<file path="src/rtl/store_buffer_if.sv">
// Bundles the store buffer's MEM-stage, flush and data_memory signals.
// master = surrounding core/memory side, slave = the store buffer itself.
interface store_buffer_if;
  logic        st_valid;
  logic        st_ready;
  logic [63:0] st_addr;
  logic [63:0] st_data;
  logic        ld_valid;
  logic [63:0] ld_addr;
  logic [63:0] ld_data;
  logic        flush;
  logic        flush_done;
  logic        empty;
  logic        mem_read;
  logic        mem_write;
  logic [63:0] mem_address;
  logic [63:0] mem_write_data;
  logic [63:0] mem_read_data;

  modport master (
    output st_valid, st_addr, st_data, ld_valid, ld_addr, flush, mem_read_data,
    input  st_ready, ld_data, flush_done, empty, mem_read, mem_write, mem_address,
           mem_write_data
  );

  modport slave (
    input  st_valid, st_addr, st_data, ld_valid, ld_addr, flush, mem_read_data,
    output st_ready, ld_data, flush_done, empty, mem_read, mem_write, mem_address,
           mem_write_data
  );
endinterface

</file>
<file path="src/rtl/store_buffer.sv">
// Posted-write FIFO between the MEM stage and data_memory: stores retire in one cycle,
// drain when the memory port is idle, and loads forward from the youngest matching entry.
module store_buffer #(
  parameter int DEPTH    = 4,
  parameter int ADDR_LSB = 3,
  parameter int IDX_W    = 8
) (
  input  logic           clk,
  input  logic           reset,
  store_buffer_if.slave  bus
);

  localparam int PTR_W = $clog2(DEPTH);
  localparam logic [PTR_W:0] FULL = (PTR_W+1)'(DEPTH);

  typedef enum logic [1:0] {IDLE, FLUSH, DONE} state_t;

  state_t           state, state_next;
  logic [PTR_W-1:0] head, tail;
  logic [PTR_W:0]   count, count_next;
  logic [IDX_W-1:0] idx_mem  [DEPTH];
  logic [63:0]      data_mem [DEPTH];
  logic             push, pop;
  logic             hit;
  logic [63:0]      fwd_data;
  logic [IDX_W-1:0] st_idx, ld_idx;

  assign st_idx = bus.st_addr[ADDR_LSB+IDX_W-1:ADDR_LSB];
  assign ld_idx = bus.ld_addr[ADDR_LSB+IDX_W-1:ADDR_LSB];

  // Derived from registered state only, so a pop never opens st_ready in the same cycle.
  assign bus.st_ready   = (count != FULL) && (state == IDLE);
  assign bus.empty      = (count == '0);
  assign bus.flush_done = (state == DONE);
  assign push           = bus.st_valid && bus.st_ready;
  assign count_next     = count + (PTR_W+1)'(push) - (PTR_W+1)'(pop);

  // Single memory port: loads win except while flushing, when the core is stalled.
  always_comb begin
    pop                = 1'b0;
    bus.mem_read       = 1'b0;
    bus.mem_write      = 1'b0;
    bus.mem_address    = '0;
    bus.mem_write_data = '0;
    if ((count != '0) && ((state == FLUSH) || !bus.ld_valid)) begin
      pop                = 1'b1;
      bus.mem_write      = 1'b1;
      bus.mem_address    = 64'(idx_mem[head]) << ADDR_LSB;
      bus.mem_write_data = data_mem[head];
    end else if (bus.ld_valid) begin
      bus.mem_read    = 1'b1;
      bus.mem_address = bus.ld_addr;
    end
  end

  // Scan oldest to youngest so the last match wins; the entry draining now still counts.
  always_comb begin
    hit      = 1'b0;
    fwd_data = '0;
    for (int i = 0; i < DEPTH; i++) begin
      if (((PTR_W+1)'(i) < count) && (idx_mem[head + PTR_W'(i)] == ld_idx)) begin
        hit      = 1'b1;
        fwd_data = data_mem[head + PTR_W'(i)];
      end
    end
    bus.ld_data = !bus.ld_valid ? 64'd0 : (hit ? fwd_data : bus.mem_read_data);
  end

  // NOTE: every variable written in always_comb gets a default first, so no latch is inferred.
  always_comb begin
    state_next = state;
    unique case (state)
      IDLE:    if (bus.flush) state_next = FLUSH;
      FLUSH:   if (count_next == '0) state_next = DONE;
      DONE:    state_next = IDLE;
      default: state_next = IDLE;
    endcase
  end

  // NOTE: sequential state uses non-blocking assignments so all registers update together.
  always_ff @(posedge clk or posedge reset) begin
    if (reset) begin
      state <= IDLE;
      head  <= '0;
      tail  <= '0;
      count <= '0;
    end else begin
      state <= state_next;
      count <= count_next;
      if (push) tail <= tail + 1'b1;
      if (pop)  head <= head + 1'b1;
    end
  end

  // NOTE: entry storage is not reset; count alone decides which entries are valid.
  always_ff @(posedge clk) begin
    if (push) begin
      idx_mem[tail]  <= st_idx;
      data_mem[tail] <= bus.st_data;
    end
  end

endmodule

</file>
<file path="src/flat_wrapper.sv">
// flat-port wrapper written by rule: the top's interface ports become plain ports
module store_buffer_flat 
#(
  parameter int DEPTH    = 4,
  parameter int ADDR_LSB = 3,
  parameter int IDX_W    = 8
)
  (clk, reset, bus_st_valid, bus_st_addr, bus_st_data, bus_ld_valid, bus_ld_addr, bus_flush, bus_mem_read_data, bus_st_ready, bus_ld_data, bus_flush_done, bus_empty, bus_mem_read, bus_mem_write, bus_mem_address, bus_mem_write_data);
  store_buffer_if bus_i ();
  input  logic clk;
  input  logic reset;
  input wire logic [$bits(bus_i.st_valid)-1:0] bus_st_valid;
  input wire logic [$bits(bus_i.st_addr)-1:0] bus_st_addr;
  input wire logic [$bits(bus_i.st_data)-1:0] bus_st_data;
  input wire logic [$bits(bus_i.ld_valid)-1:0] bus_ld_valid;
  input wire logic [$bits(bus_i.ld_addr)-1:0] bus_ld_addr;
  input wire logic [$bits(bus_i.flush)-1:0] bus_flush;
  input wire logic [$bits(bus_i.mem_read_data)-1:0] bus_mem_read_data;
  output wire logic [$bits(bus_i.st_ready)-1:0] bus_st_ready;
  output wire logic [$bits(bus_i.ld_data)-1:0] bus_ld_data;
  output wire logic [$bits(bus_i.flush_done)-1:0] bus_flush_done;
  output wire logic [$bits(bus_i.empty)-1:0] bus_empty;
  output wire logic [$bits(bus_i.mem_read)-1:0] bus_mem_read;
  output wire logic [$bits(bus_i.mem_write)-1:0] bus_mem_write;
  output wire logic [$bits(bus_i.mem_address)-1:0] bus_mem_address;
  output wire logic [$bits(bus_i.mem_write_data)-1:0] bus_mem_write_data;
  assign bus_i.st_valid = bus_st_valid;
  assign bus_i.st_addr = bus_st_addr;
  assign bus_i.st_data = bus_st_data;
  assign bus_i.ld_valid = bus_ld_valid;
  assign bus_i.ld_addr = bus_ld_addr;
  assign bus_i.flush = bus_flush;
  assign bus_i.mem_read_data = bus_mem_read_data;
  assign bus_st_ready = bus_i.st_ready;
  assign bus_ld_data = bus_i.ld_data;
  assign bus_flush_done = bus_i.flush_done;
  assign bus_empty = bus_i.empty;
  assign bus_mem_read = bus_i.mem_read;
  assign bus_mem_write = bus_i.mem_write;
  assign bus_mem_address = bus_i.mem_address;
  assign bus_mem_write_data = bus_i.mem_write_data;
  store_buffer #(.DEPTH(DEPTH), .ADDR_LSB(ADDR_LSB), .IDX_W(IDX_W)) u_core (.clk(clk), .reset(reset), .bus(bus_i));
endmodule
</file>
<file path="config.mk">
export PLATFORM = ihp-sg13g2
export DESIGN_NAME = store_buffer_flat
export DESIGN_NICKNAME = d
export VERILOG_FILES = /design/src/rtl/store_buffer_if.sv /design/src/rtl/store_buffer.sv /design/src/flat_wrapper.sv
export SDC_FILE = /design/constraint.sdc
export NUM_CORES = 1
export LEC_CHECK = 0
export BUFFER_PORTS_ARGS = -buffer_cell sg13g2_buf_4
export CAP_MARGIN = 20
export CORE_MARGIN = 22
export CORE_UTILIZATION = 60
export CTS_CLUSTER_SIZE = 7
export DETAILED_ROUTE_END_ITERATION = 12
export GPL_TIMING_DRIVEN = 0
export PLACE_DENSITY_LB_ADDON = 0.12
export SETUP_SLACK_MARGIN = 0.02
export SLEW_MARGIN = 20
export SYNTH_ARGS = -nofsm -noshare
export SYNTH_HDL_FRONTEND = slang
export SYNTH_SLANG_ARGS = --single-unit
</file>
<file path="constraint.sdc">
create_clock -name clk -period 4.48 [get_ports clk]
set_clock_uncertainty 0.05 [all_clocks]
set_input_delay 0.224 -clock clk [delete_from_list [all_inputs] [get_ports clk]]
set_output_delay 0.224 -clock clk [all_outputs]
set_load 0.05 [all_outputs]
</file>
== Word level (Yosys, flattened, before mapping) ==
Memory sizes are Yosys's and may differ from the RTL's.
Index checks and enable logic that the tools add are counted.

* Output and inout port bits: 197
* Input port bits: 261
* Memories kept: 2
* Memory bits (read-only): 0
* Flip-flop bits (word level): 9
* Memory bits (writable): 288
* Logic and storage cells: 60
* Bits in latches: 0

* $mul: 0
* $lt $le $gt $ge: 4
* Multiplexer cells: 21
* Equal/unequal tests: 9
* Divide/modulo/power cells: 0
* Reduce and logical (&&, ||, !) cells: 14
* Add/subtract/negate cells: 6
* Shifts and indexed selects: 0
* Bitwise gates (word level): 0

{| class="wikitable"
|+ Memories
! memory !! depth !! width !! read ports !! clocked after memory_dff !! wr ports !! line !! text
|-
| u_core.data_mem || 4 || 64 || 4 || 0 || 1 || store_buffer.sv:22 || <nowiki>logic [63:0] data_mem [DEPTH];</nowiki>
|-
| u_core.idx_mem || 4 || 8 || 4 || 0 || 1 || store_buffer.sv:21 || <nowiki>logic [IDX_W-1:0] idx_mem [DEPTH];</nowiki>
|}

{| class="wikitable"
|+ Operators by type and width
! operator !! count
|-
| $mux W64 || 9
|-
| $eq A8 B8 Y1 || 4
|-
| $mux W1 || 9
|-
| $logic_and A1 B1 Y1 || 7
|-
| $logic_not A3 Y1 || 2
|-
| $lt A1 B3 Y1 const A || 2
|-
| $lt A2 B3 Y1 const A || 2
|-
| $add A2 B1 Y2 const B || 2
|-
| $add A2 B2 Y2 const B || 2
|-
| $mux W2 || 2
|-
| $ne A2 B2 Y1 const B || 2
|-
| $pmux W2 S2 || 1
|-
| $add A3 B1 Y3 || 1
|-
| $ne A3 B3 Y1 const B || 1
|-
| $reduce_bool A3 Y1 || 1
|-
| $sub A3 B1 Y3 || 1
|-
| $eq A2 B1 Y1 const B || 1
|-
| $eq A2 B2 Y1 const B || 1
|-
| $logic_not A2 Y1 || 1
|-
| $reduce_and A2 Y1 || 1
|-
| $logic_not A1 Y1 || 1
|-
| $logic_or A1 B1 Y1 || 1
|}

== Logic depth before layout (Yosys ltp) ==
Gate-level depths: netlist (run 1).
An unclocked memory read counts as a cell.

* Word-level depth: 9
* Mapped depth: 13
* Mapped depth without buffers: 8

== Least setup slack after synthesis (run 1) ==
No wires, ideal clock.

* Path kind: register to output
* Start point: reg u_core.head[0]
* End point: out bus_ld_data[11]
* Stages on the path, launching flop included: 14
* Buffers on the path: 5
* Data required time: 4.206 ns
* Slack: 2.369 ns
* Data arrival time: 1.837 ns
* Cells stage by stage: dfrbpq_1 > buf_16 > buf_16 > buf_16 > mux2_2 > xnor2_1 > nand4_1 > a21oi_1 > nand4_1 > nor2_2 > buf_16 > buf_16 > a221oi_1 > o21ai_1

* Longest elaborated chain between the ends: 9
* Elaborated cells on any way between the ends: 23
* Classes of those cells: add/sub (3); eq/ne (4); mux (10); reduce/logical (4); memory (2)

{| class="wikitable"
|+ Ends and longest elaborated chain
! what !! line !! text
|-
| from (decl) || store_buffer.sv:19 || <nowiki>logic [PTR_W-1:0] head, tail;</nowiki>
|-
| from (signal assigned) || store_buffer.sv:91 || <nowiki>if (pop) head <= head + 1'b1;</nowiki>
|-
| $add A2 B1 Y2 or $mem_v2 Z4 W8 (tied branches) || - ||
|-
| $mem_v2 Z4 W8 or $eq A8 B8 Y1 (tied branches) || - ||
|-
| $eq A8 B8 Y1 or $logic_and A1 B1 Y1 (tied branches) || store_buffer.sv:61 || <nowiki>if (((PTR_W+1)'(i) < count) && (idx_mem[head + PTR_W'(i)] == ld_idx)) begin</nowiki>
|-
| $logic_and A1 B1 Y1 (tied with other cells) || store_buffer.sv:61 ||
|-
| $mux W64 or $mux W1 (tied branches) (3 in series) || store_buffer.sv:61 ||
|-
| $mux W64 (*) (2 in series) || store_buffer.sv:66 || <nowiki>bus.ld_data = !bus.ld_valid ? 64'd0 : (hit ? fwd_data : bus.mem_read_data);</nowiki>
|-
| to (decl) || flat_wrapper.sv:20 || <nowiki>output wire logic [$bits(bus_i.ld_data)-1:0] bus_ld_data;</nowiki>
|}

Every way passes the cells marked *; elsewhere a longest branch is shown, timed or not.

== Final worst setup path (run 1) ==
* Start point: reg u_core.head[0]
* End point: out bus_ld_data[55]

Same word-level chain as after synthesis.

==> results of run 1 <==
## power breakdown
group | switching [uW] | total, uW | internal, uW
clock network | 858 | 2550 | 1700
registers | 673 | 6080 | 5410
logic | 4340 | 9070 | 4740
total | 5870 | 17700 | 11800
## cells in the mapped netlist, drive strengths merged
cell and number:
mux2 831, dfrbpq 297, buf 197, o21ai 137, and2 127, a221oi 66
a22oi 64, xnor2 40, nand2 21, nand3 21, a21oi 17, mux4 14
nor2 11, inv 9, nand4 7, or2 7, nor2b 6, nor3 4
and3 2, and4 2, a21o 1, nand2b 1, nand3b 1, nor4 1
tiehi 1, xor2 1
## layer usage
layer | vias up | global-route usage (%) | part of all wire (%)
Metal1 | 8768 | - | -
Metal2 | 8855 | 37.9 | 47
Metal3 | 1070 | 25.7 | 45
Metal4 | 27 | 2.31 | 8.3
Metal5 | - | 0 | 0.21
## layout make-up
cell class	instances	area, um^2
inverter	9	63.5
sequential	297	14500
buffer	197	2450
fill	2403	13400
clock inverter	1	10.9
clock buffer	57	2390
tie	288	2090
multi-input combinational	1382	21200
timing repair buffer	553	6870
## state kept, by name, summed over array words and instances (netlist names)
signal	flops
u_core.idx_mem	32
u_core.count	3
u_core.data_mem	256
u_core.tail	2
u_core.head	2
u_core.state	2
## metrics by stage
step,cell area (um^2),cells
floorplan,40400,2173
global placement,46100,2567
detailed placement,47200,2726
CTS,49600,2784
global route,49600,2784
finish,49600,2784
## layout by cell type (no fill, tap or decap)
cell,synthesis,layout
and3_2,1,1
tiehi,1,288
inv_1,7,7
and3_1,1,1
mux4_1,14,14
a22oi_1,64,64
mux2_2,2,2
a21o_1,1,1
nor4_2,1,1
nand3b_1,1,1
buf_8,5,14
nor2_1,9,9
buf_16,20,68
and2_1,127,127
xnor2_1,40,40
nor2_2,2,2
nand4_1,7,7
nand2_1,21,21
a21oi_1,14,14
nand3_1,21,21
a21oi_2,3,3
buf_2,52,53
or2_1,7,7
nor3_1,4,4
o21ai_1,137,137
dfrbpq_1,297,297
mux2_1,829,829
a221oi_1,66,66
inv_2,1,1
buf_1,108,266
xor2_1,1,1
buf_4,12,406
nor2b_1,6,6
inv_8,1,1
inv_4,0,1
and4_1,1,1
and4_2,1,1
nand2b_1,1,1
## worst paths after layout
path	start	to	slack, ns	cells past startpoint
worst min register to register	u_core.state[1]	u_core.state[0]	0.22	1
max in group asynchronous	reset	u_core.count[2]	3.94	3
worst max register to register	u_core.head[1]	u_core.head[1]	1.51	13
min in group asynchronous	reset	u_core.tail[1]	0.13	2
worst min-delay path	bus_st_data[31]	u_core.data_mem[3][31]	0.05	2
worst max-delay path	u_core.head[0]	bus_ld_data[55]	0.18	18
## cells by family (layout without fill, tap and decap cells)
logic type | count (synthesis) | in the layout | synth area share, %
mux | 845 | 845 | 40.8
flops | 297 | 297 | 38.0
compound gates | 285 | 285 | 8.04
simple gates | 211 | 211 | 5.00
buf+inv | 206 | 817 | 6.58
xor+xnor | 41 | 41 | 1.55
other cells | 1 | 288 | 0.0190
==> impl_results.md, run 1 <==
* Slowest cell on crit path: buf_1
* Worst EP arrival at 4.03 ns
* Minimum clock period at ~4.3 ns
* Buffers on Ports at between 300 and 400
* Setup CP Type: reg2out
* Nets at between 3000 and 4000
* Startpoint Class: flop
* F_max at approximately 0.23 GHz
* Fin. Hold Viols at 0
* Number of CTS-inserted buffers at 52
* CP Capture Type: output pin
* DIE HEIGHT at 297 um
* Full die area at about 90000 um^2
* Total global-route track usage at 16.1%
* Crit path required time at 4.21 ns
* RSZ-0062 raised after global routing: no
* Cell family with most CP delay: buffers and inverters
* Hold Slack at approximately 0.053 ns
* Layout cell share with drive strength beyond 1 at ~20%
* Synth top area cells: mux2_1 (39%), dfrbpq_1 (38%), o21ai_1 (3.2%)
* Seq cells post-synth at ~300
* Syn avg cell area at slightly above 20 um^2
* Slew Limit Fails at 0
* Cell row count at 66
* Core Area at approximately 63000 um^2
* Slew HR at approximately 76%
* CTS tree: built
* Routed wl Metal3 at ~50 mm
* CP Max Fanout at 8
* Clock sink count at roughly 300
* Vias in the first global route at ~19000
* Setup tns final at 0 ns
* Sequential-to-total area share from yosys stat at between 30% and 40%
* Critical path's most frequent cell: buf_16
* Yosys top cell area share at between 30% and 40%
* Setup ws final at 0.180 ns
* Total Power at 17700 uW
* Gate Count Post-Synth at about 1900
* Diode count at 0
* Hold buffer count at CTS at 0
* WL final at roughly 110 mm
* Lkg Pwr at 1.30 uW
* Worst path bufs/invs at 10
* Starting Density at 60.8%
* Fin crit share at ~96%
* First DRT Iteration DRCs at 1569
* Layout area overhead at 29.7%
* Placer Congestion at between 0.6 and 0.7
* PostCTS Resize Cnt at 0
* Cell Area, Synth at 38300 um^2
* Worst skew pair latency at between 0.3 and 0.4 ns
* Unique cell type count in the Yosys netlist at 37
* Post-route ant nets at 0
* Post-layout util at between 70% and 80%
* Wire length on Metal4 at between 9 and 10 mm
* First-pass GRT wire length at roughly 160 mm
* H-tree Lvls at 3
* Clock-pin slew on the worst setup and hold paths at approximately 0.030 ns
* Setup violations, final at 0
* Worst VDD drop at about 9100 uV
* Post-CTS Setup Bufs at 0
* Place WS at between 0.3 and 0.4 ns
* Largest net degree at the start of global routing at 9
* Vias/cell at 6.72
* Die span in x at between 200 and 300 um
* Max incr delay on CP at ~0.32 ns
* Status: finished clean
* CTS Buffer Depth at 3
* Drt pass-1 iters at 5
* Grt total ovfl at 0
* Pins over their fanout limit at 0
* Initial antenna violation count at 0
* Metal2 WL at between 50 and 60 mm
* Tap cells at 0
* Residual DRC at 0
* Hpwl dp at roughly 90 mm
* WL/cell at between 40 and 50 um
* Slew @ Worst Pin at approximately 0.61 ns
* Vias at between 15000 and 20000
* Power per Cell Area at roughly 360 nW/um^2
* Worst-path cell chain: buf_16, buf_16, buf_1, buf_16, buf_1, mux2_2, xnor2_1, nand4_1, a21oi_1, nand4_1, nor2_2, buf_16, buf_2, buf_16, buf_1, a221oi_1, o21ai_1, buf_4
* Dominant cell type by area after synthesis: mux2_1
* Max-Cap Viols at 0
* HP Class: in2reg
* I/O pin cnt at approximately 460
* Root buf cell: buf_8
* Synth warn at 1
No activity file was read; power rests on OpenSTA's default activity.
==> run 2: changes to the inputs <==
CELL_PAD_IN_SITES_DETAIL_PLACEMENT = 1   (was unset)
CELL_PAD_IN_SITES_GLOBAL_PLACEMENT = 1   (was unset)
CORE_UTILIZATION = 51   (was 60)
==> impl_results.md, run 2 (synthesis gave the netlist of run 1 again) <==
* Setup CP Type: reg2out
* Cell row count at approximately 70
* Number of CTS-inserted buffers at 52
* CP Max Fanout at 8
* Vias/cell at around 6.7
* Minimum clock period at 4.32 ns
* Clock sink count at just under 300
* DIE HEIGHT at between 300 and 400 um
* Pins over their fanout limit at 0
* HP Class: in2reg
* Drt pass-1 iters at 5
* Commonest non-fill, non-tap cell in the layout: mux2_1
* F_max at about 0.23 GHz
* CTS Buffer Depth at 3
* Die span in x at 318 um
* Startpoint Class: flop
* Worst VDD drop at between 6000 and 7000 uV
* Tap cells at 0
* Total global-route track usage at 15.3%
* Grt total ovfl at 0
* Slew Limit Fails at 0
* CTS tree: built
* WL/cell at ~43 um
* Hold Slack at between 0.03 and 0.04 ns
* Hpwl dp at between 90 and 100 mm
* Initial antenna violation count at 0
* Setup tns final at 0 ns
* Fin crit share at 96.5%
* Commonest cells after routing, fill and taps aside: mux2_1 (829), buf_4 (406), dfrbpq_1 (297), tiehi (288), buf_1 (265)
* Hold path cells at 2
* Clock-pin slew on the worst setup and hold paths at roughly 0.03 ns
* Lkg Pwr at 1.68 uW
* Vias in the first global route at around 19000
* Place WS at roughly 0.33 ns
* Slew HR at roughly 80%
* Max FFs per register at around 260
* Core Area at approximately 74000 um^2
* Starting Density at between 50% and 60%
* Fill count at approximately 4400
* Root buf cell: buf_8
* Placer Congestion at slightly above 0.6
* First DRT Iteration DRCs at roughly 1300
* Largest net degree at the start of global routing at 9
* First-pass GRT wire length at ~170 mm
* Status: finished clean
* Worst EP arrival at 4.05 ns
* Vias at around 19000
* Post-CTS Setup Bufs at 0
* Setup ws final at ~0.16 ns
* Slew @ Worst Pin at about 0.44 ns
* Diode count at 0
* R2R depth at 13
* Setup violations, final at 0
* CP Capture Type: output pin
* Full die area at approximately 100000 um^2
* Top flop regs: u_core.data_mem (256), u_core.idx_mem (32), u_core.count (3)
* Biggest register: u_core.data_mem
* Layout area overhead at 31.4%
* Layout cell share with drive strength beyond 1 at about a fifth
* Fin. Hold Viols at 0
* Crit path required time at roughly 4.2 ns
* Max-Cap Viols at 0
* I/O pin cnt at 458
* Worst skew pair latency at 0.34 ns
* WL final at around 120 mm
* RSZ-0062 raised after global routing: no
* Post-route ant nets at 0
* Residual DRC at 0
* H-tree Lvls at 3
* Buffers on Ports at slightly below 400
* Power per Cell Area at about 360 nW/um^2
* Nets at approximately 3100
[run 2: per-layer routing]
metal | routed length [um] | up-vias | share of wire, % | track usage [%]
Metal5 | 76 | - | 0.062 | 0
Metal4 | 6300 | 15 | 5.1 | 1.22
Metal3 | 55000 | 729 | 45 | 24.6
Metal2 | 61000 | 9292 | 50 | 36.6
Metal1 | - | 8855 | - | -
[run 2: final timing paths]
check | startpoint | to | slack [ns]
min in group asynchronous | reset | u_core.tail[1] | 0.05
setup / recovery | u_core.head[0] | bus_ld_data[56] | 0.16
setup reg to reg | u_core.head[1] | u_core.head[1] | 1.47
hold reg to reg | u_core.state[1] | u_core.state[0] | 0.22
hold / removal | bus_st_data[54] | u_core.data_mem[1][54] | 0.04
max in group asynchronous | reset | u_core.count[1] | 4.00
[run 2: stage by stage]
step	cell area (um^2)	std cells	util (%)	total power [uW]
finish	50300	2824	67.5	17900
global route	50300	2824	67.5	18500
CTS	49700	2789	66.8	17700
detailed placement	47200	2726	63.4	15100
global placement	46100	2567	61.9	14500
floorplan	40400	2173	-	12400
[run 2: power by group]
part           total, uW  internal [uW]  switching (uW)
Combinational       9190           4760            4430
Clock               2600           1700             900
Sequential          6090           5410             681
[run 2: critical path, cell delays in order (launching register included)]
cell and delay [ns]:
dfrbpq_1 0.21, buf_16 0.10, buf_16 0.07, buf_1 0.32, buf_16 0.17, buf_1 0.29, mux2_2 0.26, xnor2_1 0.10
nand4_1 0.13, a21oi_1 0.13, nand4_1 0.24, nor2_2 0.15, buf_16 0.11, buf_2 0.30, buf_16 0.16, buf_1 0.26
a221oi_1 0.16, o21ai_1 0.30, buf_4 0.23
[run 2: cell type report]
| type | instances | area (um^2) | share of cell area [%] |
|---|---|---|---|
| Sequential cell | 297 | 14500 | 28.9 |
| Buffer | 197 | 2450 | 4.88 |
| Clock inverter | 1 | 10.9 | 0.0216 |
| Tie cell | 288 | 2090 | 4.16 |
| Inverter | 9 | 63.5 | 0.126 |
| Multi-Input combinational cell | 1382 | 21200 | 42.2 |
| Timing Repair Buffer | 593 | 7530 | 15.0 |
| Clock buffer | 57 | 2390 | 4.75 |
[run 2: repair_timing]
item,CTS,global route
hold endpoints to repair,6,55
resized for setup,1,1
setup endpoints to repair,8,2
hold buffers,5,35
==> run 3: changes to the inputs <==
CORE_UTILIZATION = 47   (was 51)
clock period = 3.99 ns   (was 4.48 ns; I/O delays follow)
==> impl_results.md, run 3 (synthesis gave the netlist of run 1 again) <==
* RSZ-0062 raised after global routing: no
* Setup violations, final at 0
* Drt pass-1 iters at 5
* Initial antenna violation count at 0
* Setup CP Type: reg2out
* Residual DRC at 0
* Post-placement cell count at between 2000 and 3000
* Number of CTS-inserted buffers at between 50 and 60
* Placer Congestion at roughly 0.61
* Worst skew pair latency at around 0.28 ns
* Critical path origin: u_core.head[0]
* Vias at roughly 19000
* Layout cell share with drive strength beyond 1 at between 20% and 30%
* Grt total ovfl at 0
* Largest net degree at the start of global routing at 9
* R2R depth at 13
* Minimum clock period at ~3.7 ns
* First-pass GRT wire length at about 170 mm
* Power per Cell Area at approximately 410 nW/um^2
* Hpwl dp at between 90 and 100 mm
* Clock-pin slew on the worst setup and hold paths at approximately 0.020 ns
* CP Max Fanout at 8
* Crit path required time at between 3 and 4 ns
* Nets at roughly 3000
* Max-Cap Viols at 0
* CTS Buffer Depth at 3
* Status: finished clean
* Hold path cells at 2
* Max FFs per register at between 200 and 300
* Biggest register: u_core.data_mem
* Top flop regs: u_core.data_mem (256), u_core.idx_mem (32), u_core.count (3)
* Core Area at around 80000 um^2
* Place WS at -0.233 ns
* Critical Path End: bus_ld_data[11]
* Starting Density at a little under half
* Worst VDD drop at 5920 uV
* H-tree Lvls at 3
* Pins over their fanout limit at 0
* Total Power at 20200 uW
* F_max at approximately 0.27 GHz
* Vias in the first global route at approximately 19000
* Clock sink count at around 300
* HP Class: in2reg
* CP Capture Type: output pin
* Area after DPL at ~47000 um^2
* Vias/cell at roughly 6.6
* WL/cell at about 44 um
* Commonest non-fill, non-tap cell in the layout: mux2_1
* Layout area overhead at 30.2%
* Hold buffer count at CTS at 0
* Startpoint Class: flop
* FF-to-FF End: u_core.head[1]
* Fin. Hold Viols at 0
* Reg2Reg Setup Slack at approximately 1.3 ns
* Diode count at 0
* Post-route ant nets at 0
* R2R Path Start: u_core.head[1]
* I/O pin cnt at 458
* Slew HR at between 80% and 90%
* First DRT Iteration DRCs at approximately 1300
* Worst EP arrival at 3.45 ns
* Commonest cells after routing, fill and taps aside: mux2_1 (829), buf_4 (407), dfrbpq_1 (297), tiehi (288), buf_1 (259)
* Post-layout util at 61.7%
* Slew @ Worst Pin at around 0.48 ns
* Post-route insts no fill at around 2800
* Full die area at about 110000 um^2
* Cell area after layout at ~50000 um^2
* Die span in x at ~330 um
* WL final at ~120 mm
* Setup ws final at 0.294 ns
* CTS tree: built
* Root buf cell: buf_16
* Cell row count at 75
* Slew Limit Fails at 0
* Fill count at a little under 5000
* Tap cells at 0
* Lkg Pwr at ~2.1 uW
* Total global-route track usage at between 10% and 20%
* Fin crit share at around 93%
* DIE HEIGHT at approximately 330 um
* Post-CTS Setup Bufs at 0
* Buffers on Ports at 394
[run 3: cell count changes in the layout (fill, tap and decap cells not counted)]
cell           change
buf_1              -6
buf_8              -9
buf_2              +5
dlygate4sd3_1     -40
buf_4              +1
buf_16             +9
[run 3: stage by stage]
| step | hold slack [ns] | setup TNS [ns] |
|---|---|---|
| final | 0.0660 | 0 |
| after global routing | 0.0241 | 0 |
| after CTS | 0.0186 | 0 |
| after detailed placement | 0.214 | -2.20 |
| after global placement | 0.203 | 0 |
| after floorplan | 0.194 | 0 |
[run 3: how the worst min path moves through the flow]
stage	start	endpoint	slack, ns
3_5_place_dp	u_core.state[1]	u_core.state[0]	0.21
6_report	bus_st_data[15]	u_core.data_mem[0][15]	0.07
2_1_floorplan	u_core.state[1]	u_core.state[0]	0.19
4_1_cts	bus_st_addr[5]	u_core.idx_mem[1][2]	0.02
3_3_place_gp	u_core.state[1]	u_core.state[0]	0.20
5_1_grt	bus_st_data[8]	u_core.data_mem[1][8]	0.02
[run 3: layer usage]
metal	track usage, %	wire length, um	vias to the layer above
Metal5	0	11	-
Metal4	0.545	5480	4
Metal3	23.4	56500	688
Metal2	35.0	61300	9066
Metal1	-	-	8754
[run 3: cell type report]
class | count | area (um^2) | area share (%)
inverters | 9 | 63.5 | 0.127
clock buffers | 57 | 2590 | 5.19
plain buffers | 197 | 2450 | 4.92
tie cells | 288 | 2090 | 4.19
repair buffers | 553 | 6890 | 13.8
clock inverters | 1 | 10.9 | 0.0218
flip-flops and latches | 297 | 14500 | 29.2
multi-input cells | 1382 | 21200 | 42.5
[run 3: critical path, stage by stage (launching register included)]
cell      delay, ns
dfrbpq_1       0.21
buf_16         0.10
buf_16         0.07
buf_2          0.19
buf_16         0.13
buf_2          0.19
mux2_2         0.23
xnor2_1        0.11
nand4_1        0.14
a21oi_1        0.12
nand4_1        0.26
nor2_2         0.15
buf_16         0.11
buf_4          0.20
buf_16         0.12
buf_1          0.21
a221oi_1       0.14
o21ai_1        0.26
buf_4          0.21
[run 3: power breakdown]
group | total [uW] | switching, uW | internal, uW
sequential | 6820 | 752 | 6070
clock | 3110 | 1040 | 2080
combinational | 10300 | 4980 | 5320
[run 3: what timing repair did]
action                                  CTS  global route
gates resized for setup                   6             3
pin swaps                                 0             4
endpoints found under the setup margin   62            11
endpoints found under the hold margin     0             0
gates cloned                              0             0
